<file path="src/rtl/fetch_pkg.sv">
// Shared types and constants for the instruction-fetch stage.
package fetch_pkg;

  localparam int unsigned XLEN        = 32;
  localparam int unsigned IMEM_AW_DEF = 6;

  localparam logic [XLEN-1:0] INSTR_NOP   = 32'h0000_0013;
  localparam logic [XLEN-1:0] INSTR_ECALL = 32'h0000_0073;

  typedef enum logic {
    RUN  = 1'b0,
    HALT = 1'b1
  } fetch_state_e;

  // IF/ID register payload handed to decode
  typedef struct packed {
    logic            valid;
    logic [XLEN-1:0] instr;
    logic [XLEN-1:0] pc;
    logic [XLEN-1:0] pc_plus4;
  } id_pkt_t;

endpackage

</file>
<file path="src/rtl/fetch_if.sv">
// Fetch-stage bus: instruction memory port, execute redirect and IF/ID handshake.
interface fetch_if
  import fetch_pkg::*;
#(
  parameter int unsigned IMEM_AW = IMEM_AW_DEF
);

  logic [IMEM_AW-1:0] imem_addr;
  logic [XLEN-1:0]    imem_data;
  logic               redirect_valid;
  logic [XLEN-1:0]    redirect_pc;
  logic               id_ready;
  logic               id_valid;
  logic [XLEN-1:0]    id_instr;
  logic [XLEN-1:0]    id_pc;
  logic [XLEN-1:0]    id_pc_plus4;
  logic               halted;

  // fetch stage side
  modport master (
    output imem_addr,
    input  imem_data,
    input  redirect_valid,
    input  redirect_pc,
    input  id_ready,
    output id_valid,
    output id_instr,
    output id_pc,
    output id_pc_plus4,
    output halted
  );

  // memory / execute / decode side
  modport slave (
    input  imem_addr,
    output imem_data,
    output redirect_valid,
    output redirect_pc,
    output id_ready,
    input  id_valid,
    input  id_instr,
    input  id_pc,
    input  id_pc_plus4,
    input  halted
  );

endinterface

</file>
<file path="src/rtl/fetch_pc_gen.sv">
// Combinational next-PC selection: redirect beats halt and stall, else sequential pc+4.
module fetch_pc_gen
  import fetch_pkg::*;
(
  input  logic [XLEN-1:0] pc_i,
  input  logic            redirect_valid_i,
  input  logic [XLEN-1:0] redirect_pc_i,
  input  logic            stall_i,
  input  logic            halt_i,
  output logic [XLEN-1:0] next_pc_c_o,
  output logic [XLEN-1:0] pc_plus4_c_o,
  output logic            fetch_c_o
);

  // low target bits are dropped; instructions are word aligned
  logic [1:0] unused_redirect_lsb;
  assign unused_redirect_lsb = redirect_pc_i[1:0];

  assign pc_plus4_c_o = pc_i + XLEN'(4);

  always_comb begin
    next_pc_c_o = pc_i;
    fetch_c_o   = 1'b0;
    if (redirect_valid_i) begin
      next_pc_c_o = {redirect_pc_i[XLEN-1:2], 2'b00};
    end else if (!halt_i && !stall_i) begin
      next_pc_c_o = pc_plus4_c_o;
      fetch_c_o   = 1'b1;
    end
  end

endmodule

</file>
<file path="src/rtl/fetch_unit.sv">
// Instruction-fetch stage: PC register, imem addressing and IF/ID output register.
// Define FETCH_ECALL_HALT_EN to stop fetching after an ECALL is captured.
module fetch_unit
  import fetch_pkg::*;
#(
  parameter logic [XLEN-1:0] RESET_PC = 32'h0000_0000,
  parameter int unsigned     IMEM_AW  = IMEM_AW_DEF
)(
  input  logic     clk,
  input  logic     rst,
  fetch_if.master  bus
);

  fetch_state_e    state_q, state_d;
  logic [XLEN-1:0] pc_q, pc_d;
  logic [XLEN-1:0] pc_plus4_c;
  id_pkt_t         id_q, id_d;
  logic            stall_c;
  logic            halt_c;
  logic            fetch_c;

  assign halt_c  = (state_q == HALT);
  assign stall_c = id_q.valid && !bus.id_ready;

  fetch_pc_gen u_pc_gen (
    .pc_i             (pc_q),
    .redirect_valid_i (bus.redirect_valid),
    .redirect_pc_i    (bus.redirect_pc),
    .stall_i          (stall_c),
    .halt_i           (halt_c),
    .next_pc_c_o      (pc_d),
    .pc_plus4_c_o     (pc_plus4_c),
    .fetch_c_o        (fetch_c)
  );

  always_ff @(posedge clk or posedge rst) begin
    if (rst) begin
      state_q <= RUN;
      pc_q    <= RESET_PC;
      id_q    <= '{valid: 1'b0, instr: INSTR_NOP, pc: '0, pc_plus4: '0};
    end else begin
      state_q <= state_d;
      pc_q    <= pc_d;
      id_q    <= id_d;
    end
  end

  // IF/ID register and state update; redirect squashes, halt only lets decode drain
  always_comb begin
    state_d = state_q;
    id_d    = id_q;
    if (bus.redirect_valid) begin
      id_d.valid = 1'b0;
      state_d    = RUN;
    end else if (halt_c) begin
      if (bus.id_ready) begin
        id_d.valid = 1'b0;
      end
    end else if (fetch_c) begin
      id_d.valid    = 1'b1;
      id_d.instr    = bus.imem_data;
      id_d.pc       = pc_q;
      id_d.pc_plus4 = pc_plus4_c;
`ifdef FETCH_ECALL_HALT_EN
      if (bus.imem_data == INSTR_ECALL) begin
        state_d = HALT;
      end
`endif
    end
  end

  assign bus.imem_addr   = pc_q[IMEM_AW+1:2];
  assign bus.id_valid    = id_q.valid;
  assign bus.id_instr    = id_q.instr;
  assign bus.id_pc       = id_q.pc;
  assign bus.id_pc_plus4 = id_q.pc_plus4;
`ifdef FETCH_ECALL_HALT_EN
  assign bus.halted      = halt_c;
`else
  assign bus.halted      = 1'b0;
`endif

endmodule

</file>
<file path="src/flat_wrapper.sv">
// flat-port wrapper written by rule: the top's interface ports become plain ports
module fetch_unit_flat import fetch_pkg::*;
#(
  parameter logic [XLEN-1:0] RESET_PC = 32'h0000_0000,
  parameter int unsigned     IMEM_AW  = IMEM_AW_DEF
)
  (clk, rst, bus_imem_addr, bus_imem_data, bus_redirect_valid, bus_redirect_pc, bus_id_ready, bus_id_valid, bus_id_instr, bus_id_pc, bus_id_pc_plus4, bus_halted);
  fetch_if #(.IMEM_AW(IMEM_AW)) bus_i ();
  input  logic clk;
  input  logic rst;
  output wire logic [$bits(bus_i.imem_addr)-1:0] bus_imem_addr;
  input wire logic [$bits(bus_i.imem_data)-1:0] bus_imem_data;
  input wire logic [$bits(bus_i.redirect_valid)-1:0] bus_redirect_valid;
  input wire logic [$bits(bus_i.redirect_pc)-1:0] bus_redirect_pc;
  input wire logic [$bits(bus_i.id_ready)-1:0] bus_id_ready;
  output wire logic [$bits(bus_i.id_valid)-1:0] bus_id_valid;
  output wire logic [$bits(bus_i.id_instr)-1:0] bus_id_instr;
  output wire logic [$bits(bus_i.id_pc)-1:0] bus_id_pc;
  output wire logic [$bits(bus_i.id_pc_plus4)-1:0] bus_id_pc_plus4;
  output wire logic [$bits(bus_i.halted)-1:0] bus_halted;
  assign bus_imem_addr = bus_i.imem_addr;
  assign bus_i.imem_data = bus_imem_data;
  assign bus_i.redirect_valid = bus_redirect_valid;
  assign bus_i.redirect_pc = bus_redirect_pc;
  assign bus_i.id_ready = bus_id_ready;
  assign bus_id_valid = bus_i.id_valid;
  assign bus_id_instr = bus_i.id_instr;
  assign bus_id_pc = bus_i.id_pc;
  assign bus_id_pc_plus4 = bus_i.id_pc_plus4;
  assign bus_halted = bus_i.halted;
  fetch_unit #(.RESET_PC(RESET_PC), .IMEM_AW(IMEM_AW)) u_core (.clk(clk), .rst(rst), .bus(bus_i));
endmodule
</file>
<file path="config.mk">
export PLATFORM = ihp-sg13g2
export DESIGN_NAME = fetch_unit_flat
export DESIGN_NICKNAME = d
export VERILOG_FILES = /design/src/rtl/fetch_pkg.sv /design/src/rtl/fetch_if.sv /design/src/rtl/fetch_pc_gen.sv /design/src/rtl/fetch_unit.sv /design/src/flat_wrapper.sv
export SDC_FILE = /design/constraint.sdc
export NUM_CORES = 1
export LEC_CHECK = 0
export BUFFER_PORTS_ARGS = -buffer_cell sg13g2_buf_2
export CORE_MARGIN = 20
export CORE_UTILIZATION = 54
export DETAILED_ROUTE_END_ITERATION = 10
export GPL_TIMING_DRIVEN = 0
export PLACE_DENSITY = 0.85
export REMOVE_ABC_BUFFERS = 1
export SETUP_SLACK_MARGIN = 0.3
export SYNTH_ARGS = -nofsm -noshare
export SYNTH_HDL_FRONTEND = slang
export SYNTH_HIERARCHICAL = 1
export SYNTH_SLANG_ARGS = --single-unit
</file>
<file path="constraint.sdc">
create_clock -name clk -period 4 [get_ports clk]
set_input_delay 0.8 -clock clk [delete_from_list [all_inputs] [get_ports clk]]
set_output_delay 0.8 -clock clk [all_outputs]
set_load 0.05 [all_outputs]
</file>
=== Word-level counts from Yosys, hierarchy flattened ===
Cells that the tools add are included.

* Add/sub/neg operators: 1
* Multipliers: 0
* Divide/modulo/power cells: 0
* $lt $le $gt $ge: 0
* Eq/ne operators: 0
* Shift operators: 0
* Mux-type cells: 6
* Bitwise gates (word level): 1
* Reductions and logical operators: 6

{| class="wikitable"
|+ Operator list
! kind !! count
|-
| two-way mux 97 bit || 1
|-
| two-way mux 32 bit || 2
|-
| adder 32 x 3 -> 32 bit, second input constant || 1
|-
| nonzero test 2 bit || 2
|-
| two-way mux 1 bit || 3
|-
| zero test 1 bit || 2
|-
| AND reduction 2 bit || 1
|-
| logical AND 1 bit || 1
|-
| NOT 1 bit || 1
|}

* Bits in registers: 129
* Bits in latches: 0
* RAM bits: 0
* Bits in read-only memories: 0
* Output and inout bits: 104
* Logic and storage cells: 19
* Memories kept: 0

=== Depth between registers and ports, before layout ===
Gate-level depths: netlist (run 1).

* Depth after elaboration: 6
* Depth in mapped cells: 9

=== Cells and area by module ===
The synthesis (run 1) kept the hierarchy.

{| class="wikitable"
|+ Modules (own cells, without submodules)
! module !! times used !! cells an instance !! area an instance (um^2)
|-
| fetch_unit || 1 || 255 || 8573.0
|-
| fetch_pc_gen || 1 || 229 || 2415.0
|}

=== Least setup slack after synthesis (run 1) ===
OpenSTA, ideal clock, no wires.

* Kind: in2reg
* Start: input port bus_redirect_valid
* End: register u_core.id_q, in the netlist u_core/bus.id_instr[10]
* Arrival: 1723 ps
* Required time: 3877 ps
* Path slack: 2154 ps
* Stages on the path: 8
* Cells stage by stage: buf_1 -> buf_1 -> nor3_1 -> nor2b_2 -> buf_8 -> buf_16 -> buf_16 -> mux2_1

* Longest elaborated chain between the ends: 2

{| class="wikitable"
|+ Ends and longest elaborated chain
! what !! RTL line !! text
|-
| start: declaration || flat_wrapper.sv:13 || <nowiki>input wire logic [$bits(bus_i.redirect_valid)-1:0] bus_redirect_valid;</nowiki>
|-
| two-way mux 1 bit || fetch_pc_gen.sv:24 || <nowiki>if (redirect_valid_i) begin</nowiki>
|-
| net u_core.fetch_c || fetch_unit.sv:20 || <nowiki>logic fetch_c;</nowiki>
|-
| AND reduction 2 bit (no source line) || - ||
|-
| end signal: assignment || fetch_unit.sv:40 || <nowiki>id_q <= '{valid: 1'b0, instr: INSTR_NOP, pc: '0, pc_plus4: '0};</nowiki>
|-
| end signal: assignment || fetch_unit.sv:44 || <nowiki>id_q <= id_d;</nowiki>
|-
| end: declaration || fetch_unit.sv:17 || <nowiki>id_pkt_t id_q, id_d;</nowiki>
|}

The timed path passes the listed nets, and every way through them passes these cells.
A chain may end at the register's enable or synchronous reset.

=== Worst setup path after layout (run 1) ===
* Start: input port bus_redirect_valid
* End: register u_core.id_q, in the netlist u_core/bus.id_pc[20]

Same word-level chain as after synthesis.

==> impl_metrics.yaml, run 1 <==
die:
  initial_core_util_pct: 55.3
  dieArea_mm2: 0.0334
  top_level_ports: 172
  nWellTaps: 0
  core_area_mm2: 0.0199
  die_w_um: 183
  die_h_um: 183
  rows: 37
sta:
  min_period_ns: 2.49
  max_freq_mhz: 402
  slew_viol_final: 0
  fin_crit_sh_pct: 62.2
  rsz0062_at_grt: "no"
  drv_fanout: 1
  worst-slew-pin-transition_ns: 0.562
  relSlewSlack_pct: 77.6
  finClkSkew_ns: 0.0145
  finalSetupViolCount: 0
  whs_ns: 0.287
  hold_violations: 0
cells_and_area:
  postLayoutCellArea_mm2: 0.0139
  drive_gt1_share_pct: 31.4
  nNetsFinal: 796
  multiInputGateArea_mm2: 0.00402
  fillers: 859
  layout.cells.non_filler: 727
  regArea_mm2: 0.00632
  utilization_pct: 69.8
  area_growth_pct: 26.3
  antenna-diode-count: 0
place:
  postPlaceCellArea_mm2: 0.0124
  gp_congestion: 0.539
  dp_cells: 677
  portBuffers: 168
  dp_hpwl_mm: 18.0
critical_path:
  path_delay_family: "buffers and inverters"
  cpMostUsedCell: "buf_1"
  critPathKind: "input port to flop"
  cp-end-kind: "flop"
  path_buf_inv: 7
  path_depth: 10
  crit_arrival_ns: 2.72
  required_ns: 4.24
  max_stage_delay_ns: 0.28
  cp_max_fo: 8
  slowest_stage: "buf_1"
  path_cells: "buf_2 > buf_1 > buf_1 > buf_1 > nor3_1 > nor2b_2 > buf_1 > buf_1 > buf_1 > mux2_2"
  reg2regPathDepth: 8
  critPathLaunchType: "input port"
clock_tree:
  clk_pin_slew_worst_paths_ns: 0.02
  clock_sinks: 129
  clock_path_buffers: 3
  cts_setup_buffers: 0
  htree_levels: 5
  cts_resized: 0
  tritoncts: "built"
  cts_root_buffer: "buf_8"
  cts_hold_buf: 0
  clk-insertion-delay-late_ns: 0.37
  cts_buffers: 49
synth:
  muxShareOfSynthArea_pct: 16.1
  netlist_area_mm2: 0.0110
  synth_top_area_cell: "dfrbpq_1"
  synthSimpleGateAreaFrac_pct: 10.3
  ys_seq_area_share_pct: 57.5
  ys_ff_latch: 129
  syn_inst: 484
  synthTopCellsByArea: "dfrbpq_1, mux2_1, xnor2_1"
  yosysWarnings: 5
  synth-compound-area-share_pct: 2.39
  ys_types: 28
  synth_xor_area_share_pct: 7.79
  synth.avg_cell_area_um2: 22.7
  synth_comb_area_leader: "multiplexers"
  yosysTopAreaCellShare_pct: 57.5
routing:
  vias: 4499
  drc: 0
  detail-route-antenna-nets: 0
  wl_per_cell_um: 32.5
  post_drt_via_cell_ratio: 6.19
  first_pass_iters: 5
  dr_wl_metal3_mm: 10.4
  metal2_length_mm: 12.6
  drt_wl_total_mm: 23.7
  dr.first_iter.drc_count: 239
  wl_metal4_um: 628
grt:
  grt_max_degree: 17
  grt_overflow: 0
  grt_pass1_wl_mm: 35.6
  antenna_found_initial: 0
  grtUsageTotal_pct: 9.47
  grt_pass1_vias: 4813
min_path:
  holdPathStages: 1
  hp-class: "flop to flop"
power_and_ir_drop:
  p_total_mw: 4.61
  vdd_drop_max_mv: 3.68
  p_leak_nw: 494
  power_density_mw_per_mm2: 332
flow_run:
  max_cap_violations: 0
status:
  failed_checks: "fanout limit"
  outcome: "finished, violations left"
-- area by class of cell --
type	count	share of cell area, %
flip-flops and latches	129	45.5
multi-input cells	308	29.0
repair buffers	224	13.9
clock buffers	49	10.8
inverters	11	0.431
tie cells	5	0.262
clock inverters	1	0.0392
-- per-layer routing --
metal	global-route usage, %	share of wire (%)
Metal5	0	0.047
Metal4	0	2.7
Metal3	14.4	44
Metal2	24.7	53
-- where the power goes --
| part | total, mW | switching, mW | internal (mW) |
|---|---|---|---|
| Sequential | 2.15 | 0.104 | 2.04 |
| Combinational | 0.806 | 0.532 | 0.274 |
| Clock | 1.66 | 0.472 | 1.18 |
| Total | 4.61 | 1.11 | 3.50 |
-- logic make-up (layout without fill, tap and decap cells) --
family	Yosys count	after routing
DFF	129	129
and+or+nand+nor	123	123
muxes	97	97
other	1	5
AOI/OAI and AO/OA	29	29
buffers and inverters	46	285
xor gates and xnor gates	59	59
-- Yosys cell counts (all sizes together) --
master and count:
or3 1, nor4 6, and3 4, nand4 12, dfrbpq 129, or2 1, nor2b 5, and2 4
nand2 43, inv 11, xor2 23, buf 35, mux2 97, nor2 15, or4 1, nand3 17
o21ai 29, tielo 1, nor3 9, xnor2 36, nand2b 2, and4 3
-- layout by cell type (no fill, tap or decap) --
master	count
and2_1	4
and3_1	4
and4_1	3
buf_1	56
buf_16	16
buf_2	168
buf_8	33
dfrbpq_1	129
inv_1	12
mux2_1	91
mux2_2	6
nand2_1	43
nand2b_1	2
nand3_1	17
nand4_1	12
nor2_1	15
nor2b_1	4
nor2b_2	1
nor3_1	9
nor4_1	2
nor4_2	4
o21ai_1	29
or2_1	1
or3_1	1
or4_1	1
tielo	5
xnor2_1	36
xor2_1	23
-- registers in the layout, summed over array words and instances, names as in the netlist --
register and count:
u_core/bus.id_instr 32, u_core/bus.id_pc 32, u_core/bus.id_pc_plus4 32, u_core/bus.id_valid 1
u_core/pc_q 32
-- worst paths after layout --
path                               startpoint                         end  slack, ns
setup / recovery           bus_redirect_valid        u_core/bus.id_pc[20]       1.51
hold / removal                 u_core/pc_q[1]              u_core/pc_q[1]       0.29
setup reg to reg               u_core/pc_q[2]  u_core/bus.id_pc_plus4[28]       1.99
hold reg to reg                u_core/pc_q[1]              u_core/pc_q[1]       0.29
max in group asynchronous                 rst             u_core/pc_q[30]       2.41
min in group asynchronous                 rst             u_core/pc_q[11]       0.85
-- per-stage QoR --
step / setup TNS (ns) / worst slack (ns)
6_report: 0 / 1.51
4_1_cts: 0 / 1.51
5_1_grt: 0 / 1.40
2_1_floorplan: 0 / 0.786
3_5_place_dp: 0 / 1.13
3_3_place_gp: -0.186 / -0.0393
Note: power is estimated with default switching activity, not from simulation.
==> run 2: changes to the inputs <==
--- a/config.mk
+++ b/config.mk
@@ -7,10 +7,10 @@
 export LEC_CHECK = 0
 export BUFFER_PORTS_ARGS = -buffer_cell sg13g2_buf_2
 export CORE_MARGIN = 20
-export CORE_UTILIZATION = 54
+export CORE_UTILIZATION = 49
 export DETAILED_ROUTE_END_ITERATION = 10
 export GPL_TIMING_DRIVEN = 0
-export PLACE_DENSITY = 0.85
+export PLACE_DENSITY = 0.82
 export REMOVE_ABC_BUFFERS = 1
 export SETUP_SLACK_MARGIN = 0.3
 export SYNTH_ARGS = -nofsm -noshare
==> constraint.sdc (replaced) <==
create_clock -name clk -period 2.1 [get_ports clk]
set_input_delay 0.42 -clock clk [delete_from_list [all_inputs] [get_ports clk]]
set_output_delay 0.42 -clock clk [all_outputs]
set_load 0.05 [all_outputs]
==> run 2 against run 1 <==
The flow still finishes with violations (fanout limit). Sequential share of layout area down 0.38 points. Register-to-register slack got worse by 1.6 ns. First-iteration DRC count grew 2.9%. Flip-flop and latch count unchanged. Clock power grew 90%. Cell count grew 0.83%. Utilization decreased by 4.6 points. Non-clock buffer count up 6. Largest power group unchanged. Highest routed layer unchanged.
==> impl_metrics.yaml, run 2 (synthesis gave the netlist of run 1 again) <==
critical_path:
  max_stage_delay_ns: 0.21
  path_delay_family: "buffers and inverters"
  cp-end-kind: "flop"
  path_buf_inv: 6
  cpMostUsedCell: "buf_1"
  critPathLaunch: "bus_redirect_valid"
  path_cells: "buf_2 > buf_1 > buf_1 > nor3_1 > nor2b_2 > buf_1 > buf_1 > buf_2 > mux2_2"
  slowest_stage: "mux2_2"
  required_ns: 2.34
  cp_max_fo: 8
  r2r-start: "u_core/pc_q[2]"
  critPathLaunchType: "input port"
  crit_arrival_ns: 1.95
  critPathKind: "input port to flop"
grt:
  grt_max_degree: 17
  grtUsageTotal_pct: 8.76
  grt_pass1_vias: 4766
  grt_pass1_wl_mm: 35.6
  use_metal4_pct: 0.0247
  use_metal3_pct: 14.1
  antenna_found_initial: 0
  grt_overflow: 0
  grt_busiest_layer: "Metal2"
  use_metal2_pct: 21.8
sta:
  max_freq_mhz: 587
  worst-slew-pin-transition_ns: 0.383
  fin_crit_sh_pct: 81.1
  relSlewSlack_pct: 84.7
  min_period_ns: 1.70
  rsz0062_at_grt: "no"
  hold_violations: 0
  finClkSkew_ns: 0.00382
  finalSetupViolCount: 0
  drv_fanout: 1
  slew_viol_final: 0
status:
  failed_checks: "fanout limit"
  outcome: "finished, violations left"
die:
  die_w_um: 190
  die_h_um: 190
  top_level_ports: 172
  nWellTaps: 0
  rows: 38
  dieArea_mm2: 0.0360
  initial_core_util_pct: 51.2
  core_area_mm2: 0.0214
routing:
  drc: 0
  dr.first_iter.drc_count: 246
  drt_wl_total_mm: 23.8
  wl_per_cell_um: 32.4
  vias: 4412
  first_pass_iters: 4
  post_drt_via_cell_ratio: 6.02
  detail-route-antenna-nets: 0
clock_tree:
  cts_buffers: 49
  clk-insertion-delay-late_ns: 0.36
  tritoncts: "built"
  cts_hold_buf: 0
  clk_pin_slew_worst_paths_ns: 0.02
  htree_levels: 5
  clock_sinks: 129
  clock_path_buffers: 3
  cts_root_buffer: "buf_8"
place:
  gp_congestion: 0.552
  dp_cells: 678
  dp_hpwl_mm: 18.4
  portBuffers: 168
power_and_ir_drop:
  seq_power_share_pct: 46.6
  vdd_drop_max_mv: 10.8
  p_sw_share_pct: 23.9
  p_sw_mw: 2.09
  pwr-share-clk_pct: 35.9
  p_comb_share_pct: 17.5
  power.internal_mw: 6.67
  power_density_mw_per_mm2: 626
  p_leak_nw: 586
min_path:
  worstHoldStart: "bus_redirect_pc[9]"
  hp-class: "input port to flop"
cells_and_area:
  final_common_cell: "buf_2"
  nNetsFinal: 802
  fillers: 991
  layout.cells.non_filler: 733
  area_growth_pct: 27.4
  layout_common_cells: "buf_2, dfrbpq_1, mux2_1"
  antenna-diode-count: 0
  drive_gt1_share_pct: 33.7
  utilization_pct: 65.3
flow_run:
  max_cap_violations: 0
[run 2: timing repair]
action,CTS,global route
gates resized for setup,8,7
setup buffers,2,3
pin swaps,1,2
endpoints found under the setup margin,56,56
[run 2: path summary, 6_finish.rpt]
check	endpoint	slack (ns)	cells after the start
min in group asynchronous	u_core/bus.id_pc[7]	0.48	3
setup reg to reg	u_core/bus.id_pc_plus4[28]	0.43	8
max in group asynchronous	u_core/pc_q[14]	0.88	5
hold reg to reg	u_core/pc_q[0]	0.29	1
hold / removal	u_core/pc_q[9]	0.22	3
setup / recovery	u_core/bus.id_pc[24]	0.40	9
[run 2: area by class of cell]
| cell class | instances | area, µm² | share of cell area [%] |
|---|---|---|---|
| clock inverter | 1 | 5.44 | 0.0389 |
| timing repair buffer | 230 | 2040 | 14.5 |
| sequential | 129 | 6320 | 45.2 |
| tie | 5 | 36.3 | 0.259 |
| clock buffer | 49 | 1500 | 10.7 |
| multi-input combinational | 308 | 4030 | 28.8 |
| inverter | 11 | 59.9 | 0.428 |
[run 2: routing by layer]
metal,vias up,routed length [µm]
Metal3,75,10800
Metal4,2,323
Metal2,2084,12700
Metal1,2251,-
Metal5,-,1
[run 2: stage by stage]
| stage | area [µm²] | hold slack [ns] | setup slack [ns] | setup TNS (ns) | power, mW |
|---|---|---|---|---|---|
| 6_report | 14000 | 0.223 | 0.396 | 0 | 8.76 |
| 5_1_grt | 14000 | 0.202 | 0.312 | 0 | 9.04 |
| 4_1_cts | 13900 | 0.208 | 0.301 | 0 | 8.82 |
| 3_5_place_dp | 12400 | 0.285 | -0.233 | -6.42 | 5.65 |
| 3_3_place_gp | 12000 | 0.276 | -1.62 | -336.20 | 5.64 |
| 2_1_floorplan | 10400 | 0.264 | -0.734 | -146.63 | 5.14 |
[run 2: power groups by stage]
stage | Sequential (mW) | Clock (mW) | Combinational, mW
floorplan | 4.74 | 0 | 0.394
global placement | 4.12 | 0 | 1.52
detailed placement | 4.10 | 0 | 1.55
CTS | 4.08 | 3.18 | 1.55
global route | 4.12 | 3.31 | 1.61
finish | 4.08 | 3.15 | 1.54
[run 2: worst reg2reg max path: cells and delay by family, from the launching register on]
kind,cells,stage delay [ns]
xor+xnor,1,0.11
buf+inv,2,0.33
flops,1,0.20
mux,1,0.10
simple gates,4,0.81
==> run 3: changes to the inputs <==
--- a/config.mk
+++ b/config.mk
@@ -5,12 +5,13 @@
 export SDC_FILE = /design/constraint.sdc
 export NUM_CORES = 1
 export LEC_CHECK = 0
+export ABC_AREA = 1
 export BUFFER_PORTS_ARGS = -buffer_cell sg13g2_buf_2
 export CORE_MARGIN = 20
-export CORE_UTILIZATION = 49
+export CORE_UTILIZATION = 54
 export DETAILED_ROUTE_END_ITERATION = 10
 export GPL_TIMING_DRIVEN = 0
-export PLACE_DENSITY = 0.82
+export PLACE_DENSITY = 0.85
 export REMOVE_ABC_BUFFERS = 1
 export SETUP_SLACK_MARGIN = 0.3
 export SYNTH_ARGS = -nofsm -noshare
==> constraint.sdc (replaced) <==
create_clock -name clk -period 1.71 [get_ports clk]
set_input_delay 0.342 -clock clk [delete_from_list [all_inputs] [get_ports clk]]
set_output_delay 0.342 -clock clk [all_outputs]
set_load 0.05 [all_outputs]
==> run 3 against run 2 <==
The run ends with fanout limit, setup timing unresolved. Flip-flop and latch count unchanged. Combinational power increased by 36%. Clock power up 26%. Critical path type is now flop to flop. Critical endpoint is now u_core/pc_q[29]. Largest cell class unchanged.
==> impl_metrics.yaml, run 3 <==
clock_tree:
  tritoncts: "built"
  htree_levels: 5
  cts_root_buffer: "buf_8"
  clock_path_buffers: 3
  clock_sinks: 129
  clk-insertion-delay-late_ns: 0.37
  cts_buffers: 49
  clk_pin_slew_worst_paths_ns: 0.03
synth:
  yosysTopAreaCellShare_pct: 56.7
  synth_flop_cell: "dfrbpq_1"
  synth_top_area_cell: "dfrbpq_1"
  synthTopCellsByArea: "dfrbpq_1, nand2_1, nand3_1"
  ys_ff_latch: 129
  ys_types: 24
  synth_commonest_cells: "nand2_1, dfrbpq_1, nand3_1"
  synth.most_common_cell: "nand2_1"
  netlist_area_mm2: 0.0112
  synth.avg_cell_area_um2: 15.8
  ys_seq_area_share_pct: 56.7
  yosysWarnings: 5
  syn_inst: 704
routing:
  post_drt_via_cell_ratio: 6.30
  first_pass_iters: 4
  detail-route-antenna-nets: 0
  vias: 6553
  wl_per_cell_um: 32.8
  dr.first_iter.drc_count: 593
  drc: 0
  drt_wl_total_mm: 34.1
status:
  outcome: "finished, violations left"
  failed_checks: "fanout limit, setup timing"
die:
  die_h_um: 184
  initial_core_util_pct: 55.6
  core_area_mm2: 0.0201
  dieArea_mm2: 0.0337
  die_w_um: 184
  nWellTaps: 0
  rows: 37
  top_level_ports: 172
sta:
  worst-slew-pin-transition_ns: 0.265
  drv_fanout: 1
  hold_violations: 0
  max_freq_mhz: 398
  fin_ws_ns: -0.804
  rsz0062_at_grt: "yes"
  whs_ns: 0.147
  fin_crit_sh_pct: 147
  final.setup.tns_ns: -21.16
  finalSetupViolCount: 39
  relSlewSlack_pct: 89.4
  min_period_ns: 2.51
  finClkSkew_ns: 0.0110
  slew_viol_final: 0
power_and_ir_drop:
  p_total_mw: 11.0
  p_leak_nw: 407
  p_sw_mw: 2.85
  p_comb_share_pct: 19.0
  p_sw_share_pct: 25.9
  pwr-share-clk_pct: 35.9
  seq_power_share_pct: 45.0
  vdd_drop_max_mv: 7.60
  power_density_mw_per_mm2: 661
  power.internal_mw: 8.16
grt:
  grt_busiest_layer: "Metal2"
  use_metal4_pct: 0.215
  grt_pass1_wl_mm: 45.3
  grt_overflow: 0
  use_metal2_pct: 30.9
  use_metal3_pct: 17.9
  grt_pass1_vias: 6049
  antenna_found_initial: 0
  grt_max_degree: 17
  grtUsageTotal_pct: 11.9
cells_and_area:
  area_growth_pct: 49.3
  antenna-diode-count: 0
  fillers: 640
  layout_common_cells: "buf_2, nand2_2, dfrbpq_1"
  drive_gt1_share_pct: 42.5
  nNetsFinal: 1109
  utilization_pct: 82.9
  final_common_cell: "buf_2"
flow_run:
  max_cap_violations: 0
min_path:
  min_to: "u_core/pc_q[15]"
  hp-class: "input port to flop"
  worstHoldStart: "bus_redirect_pc[15]"
  holdPathStages: 3
critical_path:
  cp-end-kind: "flop"
  reg2regPathDepth: 18
  crit_arrival_ns: 2.75
  rr_endpoint: "u_core/pc_q[29]"
  critPathKind: "flop to flop"
  critPathLaunchType: "flop"
  required_ns: 1.95
  r2r-start: "u_core/pc_q[4]"
  r2r_slack_ns: -0.80
  cp_max_fo: 7
place:
  portBuffers: 168
  dp_hpwl_mm: 19.8
  dpl_worst_slack_ns: -1.40
  gp_congestion: 0.572
[run 3: cell count changes in the layout (fill, tap and decap cells not counted), sizes merged, moves of 4 or more]
cell   previous run  this run
nand4            12         6
nand2            43       222
a22oi             0         5
mux2             97         0
nor2             15         8
and3              4         0
o21ai            29        51
xor2             23         2
xnor2            36        16
buf             279       388
a21oi             0        31
nor4              6         0
nand3            17        98
inv              12        65
[run 3: layout make-up]
type	instances	area, µm²	share of cell area, %
tie cells	2	14.5	0.0872
inverters	64	359	2.16
flip-flops and latches	129	6330	38.0
clock inverters	1	5.44	0.0327
clock buffers	49	1500	9.03
multi-input cells	456	4410	26.5
repair buffers	339	4030	24.2
[run 3: cell families after synthesis]
kind of cell              synth area share, %
and+or+nand+nor                          25.3
xor gates and xnor gates                 2.34
AOI/OAI and AO/OA                        7.16
other                                  0.0651
buffers and inverters                    8.43
DFF                                      56.7
[run 3: power groups by stage]
stage          registers (mW)  logic (mW)  clock network [mW]
3_3_place_gp             4.93        1.69                   0
3_5_place_dp             4.91        1.75                   0
5_1_grt                  4.99        2.21                4.09
2_1_floorplan            5.61       0.438                   0
4_1_cts                  4.89        1.87                3.89
6_report                 4.96        2.10                3.96
[run 3: metrics by stage]
| step | instance area, µm² | std cells |
|---|---|---|
| 2_1_floorplan | 10600 | 651 |
| 4_1_cts | 15400 | 1011 |
| 3_3_place_gp | 12100 | 819 |
| 3_5_place_dp | 12800 | 913 |
| 6_report | 16600 | 1040 |
| 5_1_grt | 16600 | 1040 |
[run 3: how the worst max path moves through the flow]
stage / startpoint / to / depth (start not counted)
finish: u_core/pc_q[4] / u_core/pc_q[29] / 18
global route: u_core/pc_q[4] / u_core/pc_q[29] / 18
CTS: u_core/pc_q[2] / u_core/pc_q[29] / 17
detailed placement: u_core/pc_q[2] / u_core/pc_q[29] / 15
global placement: bus_id_ready / u_core/bus.id_pc[11] / 8
floorplan: u_core/bus.id_valid / u_core/bus.id_instr[0] / 8
[run 3: timing repair]
action | CTS | global route
pin swaps | 22 | 25
hold buffers | 0 | 0
setup buffers | 48 | 29
gates resized for setup | 109 | 192
setup endpoints to repair | 125 | 119
gates cloned | 0 | 0
[run 3: critical path, cell delays in order (launching register included)]
cell and delay [ns]:
dfrbpq_1 0.24, inv_2 0.06, nor3_2 0.13, nand4_1 0.16
nor3_2 0.16, nand4_1 0.17, buf_1 0.13, nor3_2 0.13
nand4_1 0.13, buf_2 0.12, nor3_2 0.11, nand4_1 0.18
nor3_2 0.14, buf_8 0.12, nand3_1 0.14, inv_1 0.09
nor2_2 0.05, o21ai_1 0.09, nand2_1 0.06
[run 3: metal layers]
layer | wire [µm] | up-vias
Metal2 | 17600 | 3109
Metal5 | 24 | -
Metal3 | 14100 | 398
Metal1 | - | 3042
Metal4 | 2460 | 4
